==> src/rtl/uart_8250_rx.sv <==
// ---------------------------------------------------------------------------
// uart_8250_rx
//
// Serial receive front end of an 8250-compatible UART. The asynchronous RX
// line is synchronised, oversampled 16x from the shared baud divisor, and
// deframed (5..8 data bits, optional parity, first stop bit checked). Each
// character and its error flags land in a one-entry holding register that
// is drained over a valid/ready handshake.
//
// Ports
//   CLK_I      in   1   system clock
//   RST_I      in   1   asynchronous active-high reset
//   RX_I       in   1   serial line (idle 1), asynchronous to CLK_I
//   DIVISOR_I  in  16   clocks per oversample tick (0 behaves as 1)
//   LCR_I      in   5   [1:0] word length 5..8, [3] parity enable,
//                       [4] even parity, [2] ignored
//   DATA_O     out  8   received character, LSB aligned, upper bits 0
//   PE_O       out  1   parity error for DATA_O
//   FE_O       out  1   framing error (stop bit sampled 0)
//   BI_O       out  1   break indication for DATA_O
//   VALID_O    out  1   holding register full
//   READY_I    in   1   consumer accepts when VALID_O & READY_I
//   OE_O       out  1   one-clock pulse when a completed frame is dropped
//   BUSY_O     out  1   receiver FSM not idle
// ---------------------------------------------------------------------------
module uart_8250_rx #(
    parameter int OVERSAMPLE = 16
) (
    input  logic        CLK_I,
    input  logic        RST_I,
    input  logic        RX_I,
    input  logic [15:0] DIVISOR_I,
    input  logic [4:0]  LCR_I,
    output logic [7:0]  DATA_O,
    output logic        PE_O,
    output logic        FE_O,
    output logic        BI_O,
    output logic        VALID_O,
    input  logic        READY_I,
    output logic        OE_O,
    output logic        BUSY_O
);

    // Last oversample tick of a bit; the mid-bit sample points 7/8/9 are
    // fixed and assume 16 ticks per bit.
    localparam logic [3:0] OS_LAST = 4'(OVERSAMPLE - 1);

    localparam logic [2:0] ST_IDLE    = 3'd0;
    localparam logic [2:0] ST_START   = 3'd1;
    localparam logic [2:0] ST_DATA    = 3'd2;
    localparam logic [2:0] ST_PARITY  = 3'd3;
    localparam logic [2:0] ST_STOP    = 3'd4;
    localparam logic [2:0] ST_BRKWAIT = 3'd5;

    // LCR bit 2 (stop-bit count) does not matter to the receiver.
    logic lcr_unused;
    assign lcr_unused = LCR_I[2];

    // -----------------------------------------------------------------------
    // Two-flop synchroniser, idle level 1
    // -----------------------------------------------------------------------
    logic rx_meta_reg;
    logic rx_s_reg;

    always_ff @(posedge CLK_I or posedge RST_I) begin
        if (RST_I) begin
            rx_meta_reg <= 1'b1;
            rx_s_reg    <= 1'b1;
        end else begin
            rx_meta_reg <= RX_I;
            rx_s_reg    <= rx_meta_reg;
        end
    end

    // -----------------------------------------------------------------------
    // Oversample tick generator
    // -----------------------------------------------------------------------
    logic [2:0]  state_reg;
    logic [2:0]  state_next;
    logic [15:0] tick_cnt_reg;
    logic [15:0] div_max;
    logic        tick;
    logic        start_det;

    assign div_max   = (DIVISOR_I == 16'd0) ? 16'd0 : (DIVISOR_I - 16'd1);
    // ">=" rather than "==" so that lowering the divisor while the counter
    // is above the new limit wraps at once instead of running 64k clocks.
    assign tick      = (tick_cnt_reg >= div_max);
    assign start_det = (state_reg == ST_IDLE) && !rx_s_reg;

    always_ff @(posedge CLK_I or posedge RST_I) begin
        if (RST_I) begin
            tick_cnt_reg <= 16'd0;
        end else if (start_det || tick) begin
            // Clearing on the start edge aligns the bit grid to the edge.
            tick_cnt_reg <= 16'd0;
        end else begin
            tick_cnt_reg <= tick_cnt_reg + 16'd1;
        end
    end

    // -----------------------------------------------------------------------
    // Deframing FSM
    // -----------------------------------------------------------------------
    logic [3:0] os_cnt_reg,  os_cnt_next;
    logic [2:0] bit_cnt_reg, bit_cnt_next;
    logic [7:0] shift_reg,   shift_next;
    logic       par_bit_reg, par_bit_next;
    logic       pe_reg,      pe_next;
    logic       samp7_reg,   samp7_next;
    logic       samp8_reg,   samp8_next;
    logic [1:0] wlen_reg,    wlen_next;
    logic       par_en_reg,  par_en_next;
    logic       even_reg,    even_next;

    logic       vote;
    logic       mid_tick;
    logic       end_tick;
    logic [2:0] last_bit;
    logic       par_calc;
    logic       frame_done;
    logic       fe_now;
    logic       bi_now;

    // 2-of-3 majority of the samples at os_cnt 7, 8 and the live one at 9.
    assign vote     = (samp7_reg & samp8_reg) | (samp7_reg & rx_s_reg) |
                      (samp8_reg & rx_s_reg);
    assign mid_tick = tick && (os_cnt_reg == 4'd9);
    assign end_tick = tick && (os_cnt_reg == OS_LAST);
    // Word length 5..8 means the last data bit index is 4 + wlen.
    assign last_bit = {1'b1, wlen_reg};
    // XOR over data and received parity bit: 0 when the count of 1s is even.
    assign par_calc = (^shift_reg) ^ vote;

    always_comb begin
        state_next   = state_reg;
        os_cnt_next  = os_cnt_reg;
        bit_cnt_next = bit_cnt_reg;
        shift_next   = shift_reg;
        par_bit_next = par_bit_reg;
        pe_next      = pe_reg;
        samp7_next   = samp7_reg;
        samp8_next   = samp8_reg;
        wlen_next    = wlen_reg;
        par_en_next  = par_en_reg;
        even_next    = even_reg;
        frame_done   = 1'b0;
        fe_now       = 1'b0;
        bi_now       = 1'b0;

        // Bit-time bookkeeping shared by every state that walks a bit.
        if ((state_reg != ST_IDLE) && (state_reg != ST_BRKWAIT) && tick) begin
            os_cnt_next = os_cnt_reg + 4'd1;
            if (os_cnt_reg == 4'd7) begin
                samp7_next = rx_s_reg;
            end
            if (os_cnt_reg == 4'd8) begin
                samp8_next = rx_s_reg;
            end
        end

        case (state_reg)
            ST_IDLE: begin
                if (!rx_s_reg) begin
                    // Latch the line format so a mid-frame LCR write is
                    // harmless; clear per-frame state so unused data bits
                    // read back as 0 and PE stays 0 without parity.
                    state_next   = ST_START;
                    os_cnt_next  = 4'd0;
                    bit_cnt_next = 3'd0;
                    shift_next   = 8'd0;
                    par_bit_next = 1'b0;
                    pe_next      = 1'b0;
                    wlen_next    = LCR_I[1:0];
                    par_en_next  = LCR_I[3];
                    even_next    = LCR_I[4];
                end
            end

            ST_START: begin
                if (mid_tick && vote) begin
                    // Line back high mid start bit: noise, not a frame.
                    state_next = ST_IDLE;
                end else if (end_tick) begin
                    state_next = ST_DATA;
                end
            end

            ST_DATA: begin
                if (mid_tick) begin
                    shift_next[bit_cnt_reg] = vote;
                end
                if (end_tick) begin
                    if (bit_cnt_reg == last_bit) begin
                        state_next = par_en_reg ? ST_PARITY : ST_STOP;
                    end else begin
                        bit_cnt_next = bit_cnt_reg + 3'd1;
                    end
                end
            end

            ST_PARITY: begin
                if (mid_tick) begin
                    par_bit_next = vote;
                    // Even parity expects XOR 0, odd parity expects XOR 1.
                    pe_next      = (par_calc != ~even_reg);
                end
                if (end_tick) begin
                    state_next = ST_STOP;
                end
            end

            ST_STOP: begin
                // The frame is complete at the stop-bit centre; the second
                // half is not waited out so back-to-back frames still work.
                if (mid_tick) begin
                    frame_done = 1'b1;
                    fe_now     = ~vote;
                    bi_now     = ~vote && (shift_reg == 8'd0) &&
                                 (!par_en_reg || !par_bit_reg);
                    state_next = bi_now ? ST_BRKWAIT : ST_IDLE;
                end
            end

            ST_BRKWAIT: begin
                // A break reports one character; hold off until the line
                // is released so the low level is not seen as new starts.
                if (rx_s_reg) begin
                    state_next = ST_IDLE;
                end
            end

            default: begin
                state_next = ST_IDLE;
            end
        endcase
    end

    always_ff @(posedge CLK_I or posedge RST_I) begin
        if (RST_I) begin
            state_reg   <= ST_IDLE;
            os_cnt_reg  <= 4'd0;
            bit_cnt_reg <= 3'd0;
            shift_reg   <= 8'd0;
            par_bit_reg <= 1'b0;
            pe_reg      <= 1'b0;
            samp7_reg   <= 1'b1;
            samp8_reg   <= 1'b1;
            wlen_reg    <= 2'd0;
            par_en_reg  <= 1'b0;
            even_reg    <= 1'b0;
        end else begin
            state_reg   <= state_next;
            os_cnt_reg  <= os_cnt_next;
            bit_cnt_reg <= bit_cnt_next;
            shift_reg   <= shift_next;
            par_bit_reg <= par_bit_next;
            pe_reg      <= pe_next;
            samp7_reg   <= samp7_next;
            samp8_reg   <= samp8_next;
            wlen_reg    <= wlen_next;
            par_en_reg  <= par_en_next;
            even_reg    <= even_next;
        end
    end

    // -----------------------------------------------------------------------
    // Holding register and handshake
    // -----------------------------------------------------------------------
    logic [7:0] hold_data_reg;
    logic       hold_pe_reg;
    logic       hold_fe_reg;
    logic       hold_bi_reg;
    logic       valid_reg;
    logic       oe_reg;

    always_ff @(posedge CLK_I or posedge RST_I) begin
        if (RST_I) begin
            hold_data_reg <= 8'd0;
            hold_pe_reg   <= 1'b0;
            hold_fe_reg   <= 1'b0;
            hold_bi_reg   <= 1'b0;
            valid_reg     <= 1'b0;
            oe_reg        <= 1'b0;
        end else begin
            oe_reg <= 1'b0;
            if (frame_done) begin
                // A register being drained this cycle counts as empty.
                if (!valid_reg || READY_I) begin
                    hold_data_reg <= shift_reg;
                    hold_pe_reg   <= pe_reg;
                    hold_fe_reg   <= fe_now;
                    hold_bi_reg   <= bi_now;
                    valid_reg     <= 1'b1;
                end else begin
                    oe_reg <= 1'b1;
                end
            end else if (valid_reg && READY_I) begin
                valid_reg <= 1'b0;
            end
        end
    end

    assign DATA_O  = hold_data_reg;
    assign PE_O    = hold_pe_reg;
    assign FE_O    = hold_fe_reg;
    assign BI_O    = hold_bi_reg;
    assign VALID_O = valid_reg;
    assign OE_O    = oe_reg;
    assign BUSY_O  = (state_reg != ST_IDLE);

endmodule
==> config.mk <==
export PLATFORM = ihp-sg13g2
export DESIGN_NAME = uart_8250_rx
export DESIGN_NICKNAME = d
export VERILOG_FILES = /design/src/rtl/uart_8250_rx.sv
export SDC_FILE = /design/constraint.sdc
export NUM_CORES = 1
export LEC_CHECK = 0
export BUFFER_PORTS_ARGS = -buffer_cell sg13g2_buf_1
export CAP_MARGIN = 10
export CORE_MARGIN = 24
export CORE_UTILIZATION = 45
export DETAILED_ROUTE_END_ITERATION = 8
export GPL_TIMING_DRIVEN = 0
export PLACE_DENSITY_LB_ADDON = 0.25
export SLEW_MARGIN = 20
export SYNTH_ARGS = -nofsm -noshare
export SYNTH_HDL_FRONTEND = slang
export SYNTH_SLANG_ARGS = --single-unit
export TNS_END_PERCENT = 10
==> constraint.sdc <==
create_clock -name CLK_I -period 5.5 [get_ports CLK_I]
set_input_delay 0.275 -clock CLK_I [delete_from_list [all_inputs] [get_ports CLK_I]]
set_output_delay 0.275 -clock CLK_I [all_outputs]
set_load 0.01 [all_outputs]
# == Word level (Yosys, flattened, before mapping) ==
# Cells that the tools add are included.
# word_totals
regBits,57
inputBits,25
out_inout_bits,14
elab_cells,135
# op_classes
n_addsub,4
order_cmp,3
n_eq_ne,23
n_mux,42
bitwise,9
reduce_logical,34
# op_table
operator,count
$mux W3,13
$mux W16,2
$ne A2 B2 Y1 const B,9
$pmux W3 S6,1
$add A16 B1 Y16 const B,1
$ge A16 B16 Y1,1
$logic_not A16 Y1,1
$mux W8,2
$pmux W8 S2,1
$sub A16 B1 Y16 const B,1
$mux W1,15
$eq A4 B4 Y1 const B,3
$mux W4,3
$logic_and A1 B1 Y1,10
$reduce_and A2 Y1,5
$bwmux W8,1
$logic_not A8 Y1,1
$reduce_xor A8 Y1,1
$reduce_and A7 Y1,1
$eq A3 B2 Y1 const B,2
$eq A3 B3 Y1 const B,2
$ne A3 B3 Y1 const B,2
$pmux W3 S2,1
$reduce_and A3 Y1,2
21 further kinds,34

# == Depth between registers and ports, before layout ==
# depth
depth_word,9
mapped_depth,14

# == Worst setup path before layout ==
# Ideal clock, no wire load.
# synth_path
path_type,in2reg
from,input DIVISOR_I[0]
to,register samp7_reg
setup_ns,0.118
arrival_ns,2.057
t_required_ns,5.382
setup_slack_ns,3.325
cell_stages,12
path_buffers,2
path_cell_list,buf_8 > nor4_2 > a221oi_1 > nor4_2 > a21oi_1 > a221oi_1 > o21ai_1 > a21o_2 > a221oi_1 > buf_4 > nand3_1 > mux2_1
# synth_between
elab_chain_cells,5
elab_cells_between_ends,6
cone_classes,add/sub: 1; order compare: 1; mux: 1; reduce/logical: 3
# synth_rtl
element,line_no,rtl
start: declaration,32,"input logic [15:0] DIVISOR_I,"
$sub A16 B1 Y16 / $logic_not A16 Y1 (equally long branches),85,assign div_max = (DIVISOR_I == 16'd0) ? 16'd0 : (DIVISOR_I - 16'd1);
$mux W16 (*),85,
$ge A16 B16 Y1 (*),88,assign tick = (tick_cnt_reg >= div_max);
$logic_and A1 B1 Y1 (*),152,if ((state_reg != ST_IDLE) && (state_reg != ST_BRKWAIT) && tick) begin
$reduce_and A2 Y1 (no source line) (*),n/a,
end signal: assignment,259,samp7_reg <= samp7_next;
end: declaration,110,"logic samp7_reg, samp7_next;"
# Every way passes the cells marked *; elsewhere a longest branch is shown, timed or not.
# A chain may end at the register's enable or synchronous reset.

# == Worst setup path in the final report ==
# layout_path
from,input DIVISOR_I[0]
to,register hold_data_reg[3] (netlist: DATA_O[3])
# layout_between
elab_chain_cells,7
elab_cells_between_ends,8
cone_classes,add/sub: 1; order compare: 1; mux: 3; reduce/logical: 3
# layout_rtl
element,line_no,rtl
$sub A16 B1 Y16 / $logic_not A16 Y1 (equally long branches),85,
$mux W16 (*),85,
$ge A16 B16 Y1 (*),88,
$logic_and A1 B1 Y1 (*),128,assign mid_tick = tick && (os_cnt_reg == 4'd9);
$mux W1 (*),216,if (mid_tick) begin
$mux W1 (*),162,case (state_reg)
$reduce_and A2 Y1 (no source line) (*),n/a,
end signal: assignment,290,hold_data_reg <= shift_reg;
end: declaration,270,logic [7:0] hold_data_reg;
# Marked as above.

==> results by group <==
Cells and area
  • Area growth from synthesis to layout: 11.20%
  • Non-filler cells, final: 576
  • # diodes: 0
  • Final nets: 596
  • Most frequent cells in the layout: 77 x buf_1, 57 x dfrbpq_1, 46 x nor2_1
  • Share of cells above drive strength 1: 8.160%
  • Most common cell after layout, fill and taps aside: buf_1
  • Largest register FFs: 16

Drt
  • Avg Vias per Cell: 6.519
  • Initial DRC count: 205
  • 1st-pass router iterations: 4
  • Post-Route WL: 13860 um
  • Remaining antenna violation count: 0
  • Top Layer Used: Metal4
  • DRC viols: 0
  • Metal4 wire len: 423 um
  • Metal3 wire len: 6252 um
  • DR vias: 3755
  • DRT Metal2 WL: 7184 um
  • Wire per inst: 24.06 um

Die
  • Die height: 175.7 um
  • Row count: 33
  • Tap cell count: 0
  • Die width: 175.7 um
  • I/O Pins: 39
  • Core area: 15930 um2
  • Full die area: 30880 um2
  • Starting density of the core: 46.09%

Pwr
  • Combinational fraction of design power: 21.9%
  • Internal Pwr Total: 0.001001 W
  • Pleak: 525.6 nW
  • Worst VDD drop: 2.180 mV
  • Clock network fraction of design power: 26.3%
  • Power Density: 161.2 nW/um2
  • Flop pwr share: 51.8%
  • Switching Share: 23.92%
  • Sw Pwr: 0.0003147 W

Clock network
  • Post-CTS setup repair buffer count: 0
  • Clk slew on worst S/H paths: 0.03 ns
  • CTS tree: built
  • Clk Latency, worst-skew pair: 0.32 ns
  • Clock Tree Root: buf_4
  • H-tree Lvls: 4
  • Hold buffers post-CTS: 0
  • Clock sink count: 57
  • TritonCTS Buffers: 17
  • Clock buffer depth: 2
  • Post-CTS resize count: 0

Critical path
  • Crit Path Max Fanout: 8
  • FF-to-FF Start: tick_cnt_reg[0]
  • Critical path origin: DIVISOR_I[0]
  • Crit-path cells: buf_8 > nor4_2 > buf_8 > buf_1 > and2_1 > a21oi_1 > a22oi_1 > nand3_1 > o21ai_1 > a21o_1 > a21oi_1 > nand2_1 > buf_8 > buf_1 > mux2_1
  • CP Launch Type: input pin
  • Worst path max stage delay: 0.41 ns
  • Crit. End Element: flip-flop
  • Crit-path leading delay family: compound AO/OA/AOI/OAI gates
  • Setup CP Type: input pin to flip-flop
  • Critical path required time: 5.70 ns
  • Max stage delay cell, worst path: nor4_2
  • WP buf/inv: 5
  • Most used cell along the critical path: buf_8
  • Worst EP arrival: 2.83 ns

Synthesis
  • Cells after Synth: 498
  • FF+latch count, synth: 57
  • Syn Std Cell Area: 7341 um2
  • Sequential share of the synthesized area: 38.04%
  • Count of cell types in the netlist: 38
  • Avg Inst Size Synth: 14.74 um2
  • Yosys Warn Count: 1
  • Syn_nets: 523

Timing
  • Measured slew at the worst slew-check pin: 0.5027 ns
  • Final hold vios: 0
  • Fmax: 0.3810 GHz
  • Final period utilization: 47.72%
  • Period minus WS final: 2.625 ns
  • Unrepaired setup endpoints after global routing: no
  • Worst rel slew slack: 79.95%
  • Max-fanout violation count: 1
  • # setup viols final: 0
  • Slew Limit Fails: 0
  • Fin Clk Skew: 0.006378 ns
  • TNS Setup: 0 ns

Placed design
  • DP HPWL: 11080 um
  • Routability cong.: 0.5003
  • PortBufs: 29
  • DP Cell Count: 552

Hold path
  • Hold Path Class: input pin to flip-flop
  • Hold_sp: RX_I

GRT
  • First-pass GRT wire length: 22790 um
  • Vias in the first global route: 3686
  • Maximum number of pins on one net before global-route repair: 17
  • GRT Residual Overflow: 0
  • Antenna violations before repair: 0
  • Total GRT Usage: 6.253%

Outcome
  • Violated checks: max-fanout violations
  • Outcome: finished, violations left

Flow run
  • MaxCap Viol Count: 0
## metal layers
layer | track usage, % | vias up
Metal1 | - | 1925
Metal2 | 15.72 | 1732
Metal3 | 9.934 | 98
Metal4 | 0 | 0
Metal5 | 0 | -
## power by group through the flow
stage / Sequential, W / Clock [W] / Combinational (W)
after floorplan: 0.000679 / 0 / 0.000225
after global placement: 0.000687 / 0 / 0.000273
after detailed placement: 0.000688 / 0 / 0.000285
after CTS: 0.000682 / 0.000356 / 0.000286
after global routing: 0.000687 / 0.000375 / 0.000321
final: 0.000681 / 0.000346 / 0.000289
## synthesized netlist by cell type (all sizes together)
master | n | area share (%)
xnor2 | 25 | 4.9
nand3 | 22 | 2.7
nand2 | 43 | 4.3
nand2b | 14 | 1.7
and2 | 16 | 2.0
a221oi | 16 | 3.2
nor2b | 14 | 1.7
inv | 31 | 2.3
nor4 | 15 | 2.7
or4 | 3 | 0.62
dfrbpq | 57 | 38
nor3 | 12 | 1.6
and4 | 3 | 0.59
or2 | 4 | 0.52
nand4 | 15 | 2.2
and3 | 4 | 0.69
or3 | 7 | 1.2
xor2 | 6 | 1.2
mux2 | 22 | 5.5
buf | 42 | 6.6
nand3b | 4 | 0.69
a21oi | 18 | 2.3
a22oi | 18 | 2.7
nor2 | 46 | 4.5
o21ai | 32 | 4.0
a21o | 9 | 1.6
## worst reg2reg max path, stage by stage (launching register included)
cell and delay [ns]:
dfrbpq_1 0.17, buf_1 0.13, a21oi_1 0.09, or3_2 0.18, a22oi_1 0.08, a221oi_1 0.09
a221oi_1 0.22, o21ai_1 0.23, a21o_1 0.21, a21oi_1 0.12, nand2_1 0.14, buf_8 0.11
buf_1 0.18, mux2_1 0.17
## area by class of cell
cell class / instances / area [um2]
Inverter: 31 / 170.6
Clock buffer: 17 / 391.9
Buffer: 42 / 484.4
Clock inverter: 7 / 38.10
Multi-Input combinational cell: 368 / 3894
Fill cell: 933 / 7764
Timing Repair Buffer: 54 / 391.9
Sequential cell: 57 / 2792
## stage by stage
step,cell area (um2),power (W),hold WS [ns],worst slack (ns),util [%]
floorplan,7341,0.0009038,0.1836,3.325,-
global placement,7552,0.0009600,0.1866,2.909,47.41
detailed placement,7733,0.0009726,0.1881,2.579,48.55
CTS,8163,0.001324,0.03796,2.923,51.25
global route,8163,0.001383,0.03781,2.738,51.25
finish,8163,0.001316,0.05999,2.875,51.25
## cells by family after synthesis
kind of cell	count (synthesis)	synth area share (%)
AOI/OAI and AO/OA	93	13.66
and+or+nand+nor	222	27.78
muxes	22	5.463
DFF	57	38.04
xor gates and xnor gates	31	6.130
buffers and inverters	73	8.923
## path summary, 6_finish.rpt
kind	end	slack, ns	cells after the start
worst max-delay path	DATA_O[3]	2.88	15
worst min-delay path	rx_meta_reg	0.06	2
worst max register to register	DATA_O[3]	3.26	13
worst min register to register	rx_s_reg	0.19	0
max in group asynchronous	rx_meta_reg	4.38	6
min in group asynchronous	wlen_reg[1]	0.31	3
(Power assumes the default switching activity.)
